[config.mk]
export PLATFORM = asap7
export DESIGN_NAME = align_stage
export DESIGN_NICKNAME = d
export VERILOG_FILES = /design/src/rtl/fpu_adder_pkg.sv /design/src/rtl/sticky_rshift.sv /design/src/rtl/align_stage.sv
export SDC_FILE = /design/constraint.sdc
export NUM_CORES = 1
export LEC_CHECK = 0
export BUFFER_PORTS_ARGS = -buffer_cell BUFx4_ASAP7_75t_R
export CAP_MARGIN = 20
export CORE_ASPECT_RATIO = 1.2
export CORE_UTILIZATION = 30
export CORNER = BC
export CTS_BUF_LIST = BUFx8_ASAP7_75t_R
export DETAILED_ROUTE_END_ITERATION = 10
export PLACE_DENSITY = 0.59
export SKIP_CTS_REPAIR_TIMING = 1
export SYNTH_ARGS = -nofsm -noshare
export SYNTH_HDL_FRONTEND = slang
export SYNTH_SLANG_ARGS = --single-unit
[constraint.sdc]
# times in ps, capacitances in fF
create_clock -name clk -period 630 [get_ports clk]
set_input_delay 0 -clock clk [delete_from_list [all_inputs] [get_ports clk]]
set_output_delay 0 -clock clk [all_outputs]
set_load 1 [all_outputs]
[src/rtl/fpu_adder_pkg.sv]
//------------------------------------------------------------------------------
// fpu_adder_pkg : shared constants, special-case codes and unpack helpers
// Revision      : 1.0
//------------------------------------------------------------------------------
`default_nettype none

package fpu_adder_pkg;

   localparam int EXP_W     = 8;
   localparam int FRAC_W    = 23;
   localparam int MANT_W    = 27;
   localparam int SHIFT_SAT = 27;
   localparam int SHAMT_W   = 5;

   typedef enum logic [1:0] {
      SPC_NORMAL = 2'b00,
      SPC_INF    = 2'b01,
      SPC_NAN    = 2'b10
   } special_e;

   typedef struct packed {
      logic [EXP_W-1:0]   exp_big;
      logic [MANT_W-1:0]  mant_big;
      logic [MANT_W-1:0]  mant_small;
      logic [SHAMT_W-1:0] shamt;
      logic               sign_big;
      logic               eff_sub;
      special_e           special;
   } s1_t;

   // Denormals and zero behave as exponent 1 with a cleared hidden bit.
   function automatic logic [EXP_W-1:0] eff_exp(input logic [EXP_W-1:0] e);
      return (e == '0) ? EXP_W'(1) : e;
   endfunction

   function automatic logic [MANT_W-1:0] unpack_mant(input logic [EXP_W-1:0]  e,
                                                     input logic [FRAC_W-1:0] f);
      return {(e != '0), f, 3'b000};
   endfunction

endpackage

`default_nettype wire

[src/rtl/sticky_rshift.sv]
//------------------------------------------------------------------------------
// sticky_rshift : combinational right shift, shifted-out bits ORed into bit 0
// Revision      : 1.0
//------------------------------------------------------------------------------
`default_nettype none

module sticky_rshift
   import fpu_adder_pkg::*;
(
   input  logic [MANT_W-1:0]  din,
   input  logic [SHAMT_W-1:0] amt,
   output logic [MANT_W-1:0]  dout
);

   logic [MANT_W-1:0] shifted;
   logic [MANT_W-1:0] lost_mask;
   logic              sticky;

   always_comb begin
      shifted   = din >> amt;
      lost_mask = ~({MANT_W{1'b1}} << amt);
      sticky    = |(din & lost_mask);
      dout      = {shifted[MANT_W-1:1], shifted[0] | sticky};
   end

endmodule

`default_nettype wire

[src/rtl/align_stage.sv]
//------------------------------------------------------------------------------
// align_stage : two-stage FP32 adder alignment (compare/swap, then sticky shift)
// Revision    : 1.0
//------------------------------------------------------------------------------
`default_nettype none

module align_stage
   import fpu_adder_pkg::*;
(
   input  logic              clk,
   input  logic              rst,
   input  logic [31:0]       a,
   input  logic [31:0]       b,
   input  logic              in_valid,
   output logic              in_ready,
   output logic              out_valid,
   input  logic              out_ready,
   output logic [EXP_W-1:0]  mux_out,
   output logic [MANT_W-1:0] mant_big,
   output logic [MANT_W-1:0] mant_small,
   output logic              sign_big,
   output logic              eff_sub,
   output logic [1:0]        special
);

   logic               s1_valid_q, s1_valid_d;
   s1_t                s1_q, s1_d;
   logic               s2_valid_q, s2_valid_d;
   logic [EXP_W-1:0]   mux_out_q, mux_out_d;
   logic [MANT_W-1:0]  mant_big_q, mant_big_d;
   logic [MANT_W-1:0]  mant_small_q, mant_small_d;
   logic               sign_big_q, sign_big_d;
   logic               eff_sub_q, eff_sub_d;
   special_e           special_q, special_d;

   logic               accept;
   logic               s2_load;
   logic               a_is_big;
   logic [EXP_W-1:0]   exp_a, exp_b, exp_big, exp_small, exp_diff;
   logic               nan_any, inf_any;
   s1_t                s1_new;
   logic [MANT_W-1:0]  shifted_small;

   sticky_rshift u_sticky_rshift (
      .din  (s1_q.mant_small),
      .amt  (s1_q.shamt),
      .dout (shifted_small)
   );

   // S1: unpack, magnitude compare (tie keeps a), swap, exponent difference.
   always_comb begin
      a_is_big  = (a[30:0] >= b[30:0]);
      exp_a     = eff_exp(a[30:23]);
      exp_b     = eff_exp(b[30:23]);
      exp_big   = a_is_big ? exp_a : exp_b;
      exp_small = a_is_big ? exp_b : exp_a;
      exp_diff  = exp_big - exp_small;

      nan_any = ((a[30:23] == 8'hFF) && (a[22:0] != '0)) ||
                ((b[30:23] == 8'hFF) && (b[22:0] != '0));
      inf_any = (a[30:23] == 8'hFF) || (b[30:23] == 8'hFF);

      s1_new.exp_big    = exp_big;
      s1_new.mant_big   = a_is_big ? unpack_mant(a[30:23], a[22:0])
                                   : unpack_mant(b[30:23], b[22:0]);
      s1_new.mant_small = a_is_big ? unpack_mant(b[30:23], b[22:0])
                                   : unpack_mant(a[30:23], a[22:0]);
      s1_new.shamt      = (exp_diff > EXP_W'(SHIFT_SAT)) ? SHAMT_W'(SHIFT_SAT)
                                                         : exp_diff[SHAMT_W-1:0];
      s1_new.sign_big   = a_is_big ? a[31] : b[31];
      s1_new.eff_sub    = a[31] ^ b[31];
      s1_new.special    = nan_any ? SPC_NAN : (inf_any ? SPC_INF : SPC_NORMAL);
   end

   // Handshake and pipeline advance; a stalled S2 freezes every output.
   always_comb begin
      in_ready = !rst && (!s1_valid_q || !s2_valid_q || out_ready);
      accept   = in_valid && in_ready;
      s2_load  = s1_valid_q && (!s2_valid_q || out_ready);

      s1_valid_d = s1_valid_q;
      s1_d       = s1_q;
      if (accept) begin
         s1_valid_d = 1'b1;
         s1_d       = s1_new;
      end else if (s2_load) begin
         s1_valid_d = 1'b0;
      end

      s2_valid_d   = s2_valid_q;
      mux_out_d    = mux_out_q;
      mant_big_d   = mant_big_q;
      mant_small_d = mant_small_q;
      sign_big_d   = sign_big_q;
      eff_sub_d    = eff_sub_q;
      special_d    = special_q;
      if (s2_load) begin
         s2_valid_d   = 1'b1;
         mux_out_d    = s1_q.exp_big;
         mant_big_d   = s1_q.mant_big;
         mant_small_d = shifted_small;
         sign_big_d   = s1_q.sign_big;
         eff_sub_d    = s1_q.eff_sub;
         special_d    = s1_q.special;
      end else if (out_ready) begin
         s2_valid_d = 1'b0;
      end
   end

   always_ff @(posedge clk) begin
      if (rst) begin
         s1_valid_q   <= 1'b0;
         s1_q         <= '0;
         s2_valid_q   <= 1'b0;
         mux_out_q    <= '0;
         mant_big_q   <= '0;
         mant_small_q <= '0;
         sign_big_q   <= 1'b0;
         eff_sub_q    <= 1'b0;
         special_q    <= SPC_NORMAL;
      end else begin
         s1_valid_q   <= s1_valid_d;
         s1_q         <= s1_d;
         s2_valid_q   <= s2_valid_d;
         mux_out_q    <= mux_out_d;
         mant_big_q   <= mant_big_d;
         mant_small_q <= mant_small_d;
         sign_big_q   <= sign_big_d;
         eff_sub_q    <= eff_sub_d;
         special_q    <= special_d;
      end
   end

   always_comb begin
      out_valid  = s2_valid_q;
      mux_out    = mux_out_q;
      mant_big   = mant_big_q;
      mant_small = mant_small_q;
      sign_big   = sign_big_q;
      eff_sub    = eff_sub_q;
      special    = special_q;
   end

endmodule

`default_nettype wire

==> impl_metrics.json, run 1 <==
{
  "ir_drop_mv": 1.847,
  "drt-initial-drc-count": 324,
  "maxCapViolCount": 0,
  "powerDensity_nw_per_um2": 6320,
  "drc": 0,
  "reg2reg_depth": 8,
  "startpoint": "a[26]",
  "critPathKind": "in -> reg",
  "placed_cells": 1396,
  "area_delta_synth_final_pct": 19.65,
  "finalCritPeriodShare_pct": 60.32,
  "vias": 11260,
  "regArea_um2": 37.91,
  "grt_pass1_wl_um": 5214,
  "ant_nets": 0,
  "path_buf_inv": 4,
  "synth_top_cell_area_share_pct": 28.54,
  "netlist_instances": 1178,
  "grt.total_usage_pct": 7.774,
  "cts_tree": "done",
  "hp-class": "in -> reg",
  "final_cells": 1568,
  "grt_pass1_vias": 9512,
  "hold_slack_ps": 1.405,
  "hold_path_end": "s1_q[70]",
  "critPathSlowestCell": "NAND2x1",
  "pin_count": 136,
  "crit_path_max_fanout": 66,
  "synth_area_leaders": "DFFHQNx1, AO21x1, OA211x2",
  "p_leak_uw": 0.1036,
  "clk_latency_ps": 51,
  "end_kind": "register",
  "tightest_slew_ps": 220.1,
  "synth-main-ff-cell": "DFFHQNx1",
  "final.setup.worst_slack_ps": 250.0,
  "synth-warning-count": 1,
  "worst-r2r-setup-slack_ps": 251,
  "max_freq_ghz": 2.632,
  "slew_headroom_pct": 31.20,
  "hold_viol": 0,
  "die_y_um": 25.05,
  "post-place-ws_ps": 227.0,
  "die_x_um": 21.21,
  "setup_viol": 0,
  "dp_hpwl_um": 2516,
  "root_buffer": "BUFx8",
  "hp-start": "a[30]",
  "timing.rr.start": "s1_q[4]",
  "start_kind": "primary input",
  "ys_types": 50,
  "cpLargestDelayFamily": "simple AND/OR/NAND/NOR gates",
  "cts_max_level": 4,
  "first_pass_iters": 4,
  "critPathMostFrequentCell": "AND4x2",
  "worstReg2RegEnd": "mant_small[10]",
  "avgSynthCellArea_um2": 0.1128,
  "finalWorstPathRequiredPeriod_ps": 380.0,
  "cts.clk_slew.worst_paths_ps": 12,
  "slowest_delay_ps": 90,
  "grt_max_degree": 73,
  "clockBufferDepth": 2,
  "skew_ps": 4.368,
  "drive_gt1_share_pct": 40.77,
  "cts_buffers": 17,
  "num-fill-cells": 2181,
  "power_uw": 1005,
  "setup_tns_ps": 0,
  "die_area_um2": 531.3,
  "rsz0062_at_grt": "false",
  "num_antenna_cells": 0,
  "vias_per_cell": 7.181,
  "drv_slew": 0,
  "grt_remaining_overflow": 0,
  "holdPathStages": 3,
  "num_rows": 85,
  "cts_sinks": 130,
  "port_buffers": 132,
  "ys_seq_elements": 130,
  "outcome": "finished clean",
  "required_ps": 670,
  "wirelength_um": 3551,
  "synth_area_um2": 132.8,
  "start_util_pct": 30.19,
  "layout_common_cells": "INVx1, AO21x1, BUFx2",
  "multiInputGateArea_um2": 79.75,
  "ys_async_sr_fraction_pct": 0,
  "wl_per_cell_um": 2.265,
  "worst_ep_arrival_time_ps": 420,
  "crit_chain": "BUFx2 > BUFx4 > XNOR2x1 > AND4x2 > AND4x2 > OAI21x1 > AND4x2 > NAND2x1 > BUFx3 > AO21x1 > BUFx2 > AO21x1",
  "yosys.area.top_type": "DFFHQNx1",
  "ys_seq_area_share_pct": 28.54,
  "gp_congestion": 0.5516,
  "nNetsFinal": 1454,
  "core_um2": 440.0
}
worst reg2reg max path: cells and delay by family, from the launching register on:
kind | cells | stage delay (ps)
AOI/OAI and AO/OA | 5 | 143
buffers and inverters | 1 | 100
DFF | 1 | 96
and+or+nand+nor | 2 | 37
per-layer routing:
metal	vias up	track usage [%]	wire length, um
M5	0	1.992	102
M2	6092	18.11	1481
M1	4473	-	-
M7	-	0	0
M3	609	14.83	1682
M4	86	2.978	285
M6	0	0	0
layout make-up:
| class | count | share of cell area (%) |
|---|---|---|
| clock buffers | 18 | 1.981 |
| clock inverters | 13 | 0.6697 |
| inverters | 174 | 4.789 |
| multi-input cells | 780 | 50.18 |
| flip-flops and latches | 130 | 23.85 |
| well taps | 170 | 3.119 |
| tie cells | 3 | 0.08256 |
| repair buffers | 280 | 15.33 |
sequential cells by signal, indices dropped and copies added, names as in the netlist:
name	count
out_valid	1
sign_big	1
mant_small	27
mant_big	24
mux_out	8
eff_sub	1
s1_valid_q	1
special	2
s1_q	65
power by group:
group | internal (uW) | switching (uW)
registers | 348 | 23.9
clock network | 140 | 135
logic | 194 | 163
total | 682 | 322
through the flow:
stage          area (um^2)  utilization (%)
2_1_floorplan        132.9                -
3_3_place_gp         144.4            32.83
3_5_place_dp         144.4            32.83
4_1_cts              148.7            33.79
5_1_grt              158.9            36.13
6_report             158.9            36.13
logic make-up (layout without fill, tap and decap cells):
logic type / Yosys count / count (layout) / synth area share [%]
xor gates and xnor gates: 28 / 28 / 3.435
AOI/OAI and AO/OA: 395 / 395 / 31.84
other: 1 / 3 / 0.03293
DFF: 130 / 130 / 28.54
adders and majority gates: 11 / 11 / 1.087
buffers and inverters: 267 / 485 / 11.45
and+or+nand+nor: 346 / 346 / 23.62
worst max path at each step:
| stage | endpoint | cells past startpoint | slack, ps |
|---|---|---|---|
| after floorplan | s1_q[4] | 11 | 360 |
| after global placement | s1_q[48] | 10 | 230 |
| after detailed placement | s1_q[48] | 10 | 227 |
| after CTS | mant_small[10] | 8 | 251 |
| after global routing | mant_small[10] | 8 | 233 |
| final | s1_q[52] | 12 | 250 |
cells in the mapped netlist, types with 5 or more instances:
library cell,count
AO22x1,16
AND3x1,67
OR2x2,11
NOR2x1,18
AND4x1,8
OR5x1,8
OR3x1,68
AO32x1,15
AO221x1,9
AND2x2,66
OA211x2,76
INVx1,174
AO21x1,174
NAND2x1,77
XNOR2x2,18
XNOR2x1,5
DFFHQNx1,130
OAI21x1,13
MAJx2,11
OA21x2,47
BUFx2,81
AOI21x1,24
XOR2x2,5
BUFx6f,5
OR4x1,8
Power figures use the tool's default switching activity.
==> inputs of run 2 (changes only) <==
Settings changed: PLACE_DENSITY 0.59 to 0.61.
Clock period 630 ps to 320 ps, I/O delays scaled along.
==> run 2 against run 1 <==
Net effect: non-clock buffer count is 13 higher; core utilization increased by 0.43 points; first-iteration DRC count fell by 8.6%; clock-buffer cell count unchanged; die area unchanged; setup slack lost 200 ps; final area is 1.2% higher; final cell count rose by 0.89%; via count shrank 0.12%; sequential share of layout area decreased by 0.28 points; critical endpoint is now mant_small[10].
==> impl_metrics.json, run 2 (same netlist as run 1, synthesis figures left out) <==
{
  "cts.clk_slew.worst_paths_ps": 13,
  "vias": 11250,
  "grt_max_degree": 72,
  "cpLargestDelayFamily": "compound AO/OA/AOI/OAI gates",
  "end_kind": "register",
  "max_freq_ghz": 3.725,
  "grt_pass1_wl_um": 5200,
  "area_delta_synth_final_pct": 21.07,
  "gp_congestion": 0.5683,
  "rsz0062_at_grt": "false",
  "worst_ep_arrival_time_ps": 313,
  "outcome": "finished clean",
  "ir_drop_mv": 4.120,
  "critPathSlowestCell": "OA211x2",
  "wirelength_um": 3538,
  "wl_m4_um": 313,
  "drv_slew": 0,
  "pin_count": 136,
  "regArea_um2": 37.91,
  "largest_reg_flops": 65,
  "slowest_delay_ps": 54,
  "dp_hpwl_um": 2561,
  "setup_tns_ps": 0,
  "finalCritPeriodShare_pct": 83.89,
  "start_util_pct": 30.19,
  "skew_ps": 3.885,
  "wl_m3_um": 1670,
  "top_register": "s1_q",
  "hp-start": "a[20]",
  "critPathMostFrequentCell": "OA21x2",
  "powerDensity_nw_per_um2": 12470,
  "required_ps": 365,
  "multiInputGateArea_um2": 79.75,
  "first_pass_iters": 4,
  "reg2reg_depth": 8,
  "port_buffers": 132,
  "slew_headroom_pct": 53.04,
  "drive_gt1_share_pct": 41.36,
  "nNetsFinal": 1467,
  "cts_buffers": 17,
  "cts_max_level": 4,
  "top_layer": "M5",
  "final_util_pct": 36.56,
  "hold_path_end": "s1_q[59]",
  "clk_latency_ps": 50,
  "ant_nets": 0,
  "clockBufferDepth": 2,
  "grt_remaining_overflow": 0,
  "setup_viol": 0,
  "die_x_um": 21.21,
  "hp-class": "in -> reg",
  "path_buf_inv": 1,
  "worstReg2RegEnd": "mant_small[10]",
  "core_um2": 440.0,
  "critPathKind": "reg -> reg",
  "holdPathStages": 4,
  "die_y_um": 25.05,
  "wl_per_cell_um": 2.236,
  "start_kind": "register",
  "grt_pass1_vias": 9389,
  "num_rows": 85,
  "placed_cells": 1412,
  "num_antenna_cells": 0,
  "root_buffer": "BUFx8",
  "vias_per_cell": 7.109,
  "drt-initial-drc-count": 296,
  "cts_tree": "done",
  "cts_sinks": 130,
  "worst-r2r-setup-slack_ps": 52,
  "wirelength_m2_um": 1471,
  "crit_chain": "INVx1 > OA211x2 > OR3x1 > OA21x2 > AND2x2 > AO21x1 > AO32x1 > OA21x2",
  "timing.rr.start": "s1_q[4]",
  "hold_viol": 0,
  "maxCapViolCount": 0,
  "num-fill-cells": 2197,
  "finalWorstPathRequiredPeriod_ps": 268.4,
  "p_leak_uw": 0.1054,
  "drc": 0,
  "tightest_slew_ps": 150.3,
  "crit_path_max_fanout": 20,
  "layout_common_cells": "INVx1, AO21x1, BUFx2",
  "die_area_um2": 531.3,
  "worst-path-stages": 8,
  "grt.total_usage_pct": 7.724,
  "final_cells": 1582
}
[run 2: changes by cell type in the layout (fill, tap and decap cells not counted)]
cell,change
BUFx3,+11
INVx2,-3
CKINVDCx5p33,+1
INVx4,-1
BUFx6f,+5
INVx3,+3
INVx8,+1
BUFx2,-3
[run 2: how the worst max path moves through the flow]
stage	startpoint	endpoint	slack [ps]
after global placement	a[13]	s1_q[5]	21
after detailed placement	a[13]	s1_q[4]	18
final	s1_q[4]	mant_small[10]	52
after CTS	s1_q[4]	mant_small[10]	52
after global routing	s1_q[4]	mant_small[10]	41
after floorplan	a[28]	s1_q[4]	50
[run 2: area by class of cell]
class,instances,area share [%]
tap,170,3.082
clock inverter,14,0.9247
timing repair buffer,293,16.06
inverter,174,4.732
clock buffer,18,1.958
tie,3,0.08159
multi-input combinational,780,49.59
sequential,130,23.57
[run 2: per-layer routing]
metal / track usage, % / vias to the layer above
M1: - / 4501
M7: 0 / -
M2: 18.25 / 6064
M4: 2.680 / 70
M6: 0 / 0
M3: 14.84 / 612
M5: 1.832 / 0
[run 2: power breakdown]
group | total, uW | switching, uW | leakage, uW | internal (uW)
Combinational | 713 | 330 | 0.0806 | 383
Sequential | 724 | 39.6 | 0.0211 | 685
Clock | 569 | 286 | 0.00371 | 282
[run 2: stage by stage]
stage          hold WS, ps  cell area (um^2)  setup WS, ps  power [uW]
4_1_cts             -33.44             150.8         51.72        1963
6_report             3.589             160.8         51.56        2006
2_1_floorplan        1.725             132.9         50.16        1274
3_5_place_dp         22.36             146.1         17.76        1405
3_3_place_gp         22.34             146.1         20.97        1403
5_1_grt             0.3337             160.8         41.47        2067
[run 2: worst register-to-register path: stages (launching register included)]
cell and delay, ps:
DFFHQNx1 52, INVx1 48, OA211x2 59, OR3x1 22, OA21x2 15, AND2x2 14
AO21x1 15, AO32x1 23, OA21x2 17
==> inputs of run 3 (changes only) <==
Clock period 320 ps to 220 ps, I/O delays scaled along.
==> run 3 against run 2 <==
Net effect: the run now ends with negative setup slack unresolved; first-iteration DRC count decreased by 6.4%; final cell count is 5.1% higher; combinational power grew 63%; core utilization is 2.4 points higher; register-to-register slack worse by 65 ps; highest routed layer unchanged; sequential power up 45%; clock skew up 0.98 ps; non-clock buffer count rose by 81.
==> impl_metrics.json, run 3 (same netlist as run 1, synthesis figures left out) <==
{
  "outcome": "finished, violations left",
  "violations": "negative setup slack",
  "cts_tree": "done",
  "hold_viol": 0,
  "area_delta_synth_final_pct": 28.94,
  "grt_pass1_vias": 10060,
  "cts_buffers": 17,
  "reg2reg_depth": 9,
  "grt_max_degree": 70,
  "drt-initial-drc-count": 277,
  "placed_cells": 1572,
  "core_um2": 440.0,
  "critPathKind": "reg -> reg",
  "setup_viol": 16,
  "layout_common_cells": "AO21x1, INVx1, BUFx3",
  "clk_latency_ps": 52,
  "finalInstanceArea_um2": 171.3,
  "cts_sinks": 130,
  "hp-class": "in -> reg",
  "start_kind": "register",
  "dp_hpwl_um": 2722,
  "p_leak_uw": 0.1158,
  "finalCritPeriodShare_pct": 106.0,
  "cts.clk_slew.worst_paths_ps": 14,
  "final.setup.worst_slack_ps": -13.29,
  "end_kind": "register",
  "top_register": "s1_q",
  "first_pass_iters": 4,
  "drive_gt1_share_pct": 44.94,
  "die_x_um": 21.21,
  "grt_pass1_wl_um": 5308,
  "num_rows": 85,
  "ir_drop_mv": 5.605,
  "finalWorstPathRequiredPeriod_ps": 233.3,
  "power_uw": 3039,
  "wirelength_um": 3502,
  "max_freq_ghz": 4.287,
  "drv_slew": 0,
  "grt.total_usage_pct": 7.867,
  "drc": 0,
  "wl_per_cell_um": 2.106,
  "slew_headroom_pct": 62.21,
  "tightest_slew_ps": 120.9,
  "ant_nets": 0,
  "largest_reg_flops": 65,
  "root_buffer": "BUFx8",
  "port_buffers": 132,
  "required_ps": 262,
  "worst_ep_arrival_time_ps": 276,
  "rsz0062_at_grt": "true",
  "grt_remaining_overflow": 0,
  "num_antenna_cells": 0,
  "start_util_pct": 30.19,
  "final_cells": 1663,
  "gp_congestion": 0.5856,
  "vias_per_cell": 6.853,
  "die_area_um2": 531.3,
  "powerDensity_nw_per_um2": 17740,
  "skew_ps": 4.868,
  "crit_path_max_fanout": 13,
  "die_y_um": 25.05,
  "nNetsFinal": 1548,
  "place_area_um2": 161.2,
  "maxCapViolCount": 0,
  "pin_count": 136,
  "cts_max_level": 4,
  "final_util_pct": 38.93,
  "holdPathStages": 4,
  "vias": 11400,
  "clockBufferDepth": 2,
  "final_common_cell": "AO21x1"
}
## run 3: cell types whose count changed in the layout (fill, tap and decap cells not counted), sizes merged
cell	change
BUF	+80
CKINVDC	+4
INV	-3
## run 3: final timing paths
check             start             to  slack, ps
min reg2reg  special[0]     special[0]         51
min               a[22]       s1_q[61]          2
max             s1_q[5]  mant_small[0]        -13
max reg2reg     s1_q[5]  mant_small[0]        -13
## run 3: report_power, final
group / leakage [uW] / switching, uW / internal, uW
Sequential: 0.0211 / 51.0 / 996
Combinational: 0.0909 / 512 / 646
Clock: 0.00378 / 433 / 401
Total: 0.116 / 996 / 2040
## run 3: stage by stage
step | setup TNS (ps) | setup slack (ps) | hold slack, ps
finish | -101.7 | -13.29 | 2.311
global route | -171.0 | -14.20 | 0.5073
CTS | -82.38 | -12.78 | -32.81
detailed placement | -2307 | -58.96 | 22.37
global placement | -2234 | -56.59 | 22.19
floorplan | -1880 | -45.67 | 1.725
## run 3: layout make-up
class                   count  area, um^2
well taps                 170       4.957
clock buffers              17       2.974
inverters                 174       7.640
flip-flops and latches    130       37.92
tie cells                   3      0.1312
repair buffers            374       35.06
multi-input cells         780       80.04
clock inverters            15       2.552
fillers                  2195       268.7
## run 3: critical path, cell delays in order (launching register included)
cell and delay (ps):
DFFHQNx2 51, BUFx3 27, OA211x2 30, AO21x1 18, AND2x2 15, AO21x1 13
AO32x1 23, NAND2x1 10, AO221x1 17, OA211x2 19
## run 3: per-layer routing
layer / vias to the layer above / GRT usage, % / wire length, um
M7: - / 0 / 0
M6: 0 / 0 / 0
M5: 0 / 1.893 / 89
M4: 83 / 2.564 / 232
M3: 496 / 15.75 / 1708
M2: 6155 / 17.97 / 1471
M1: 4662 / - / -
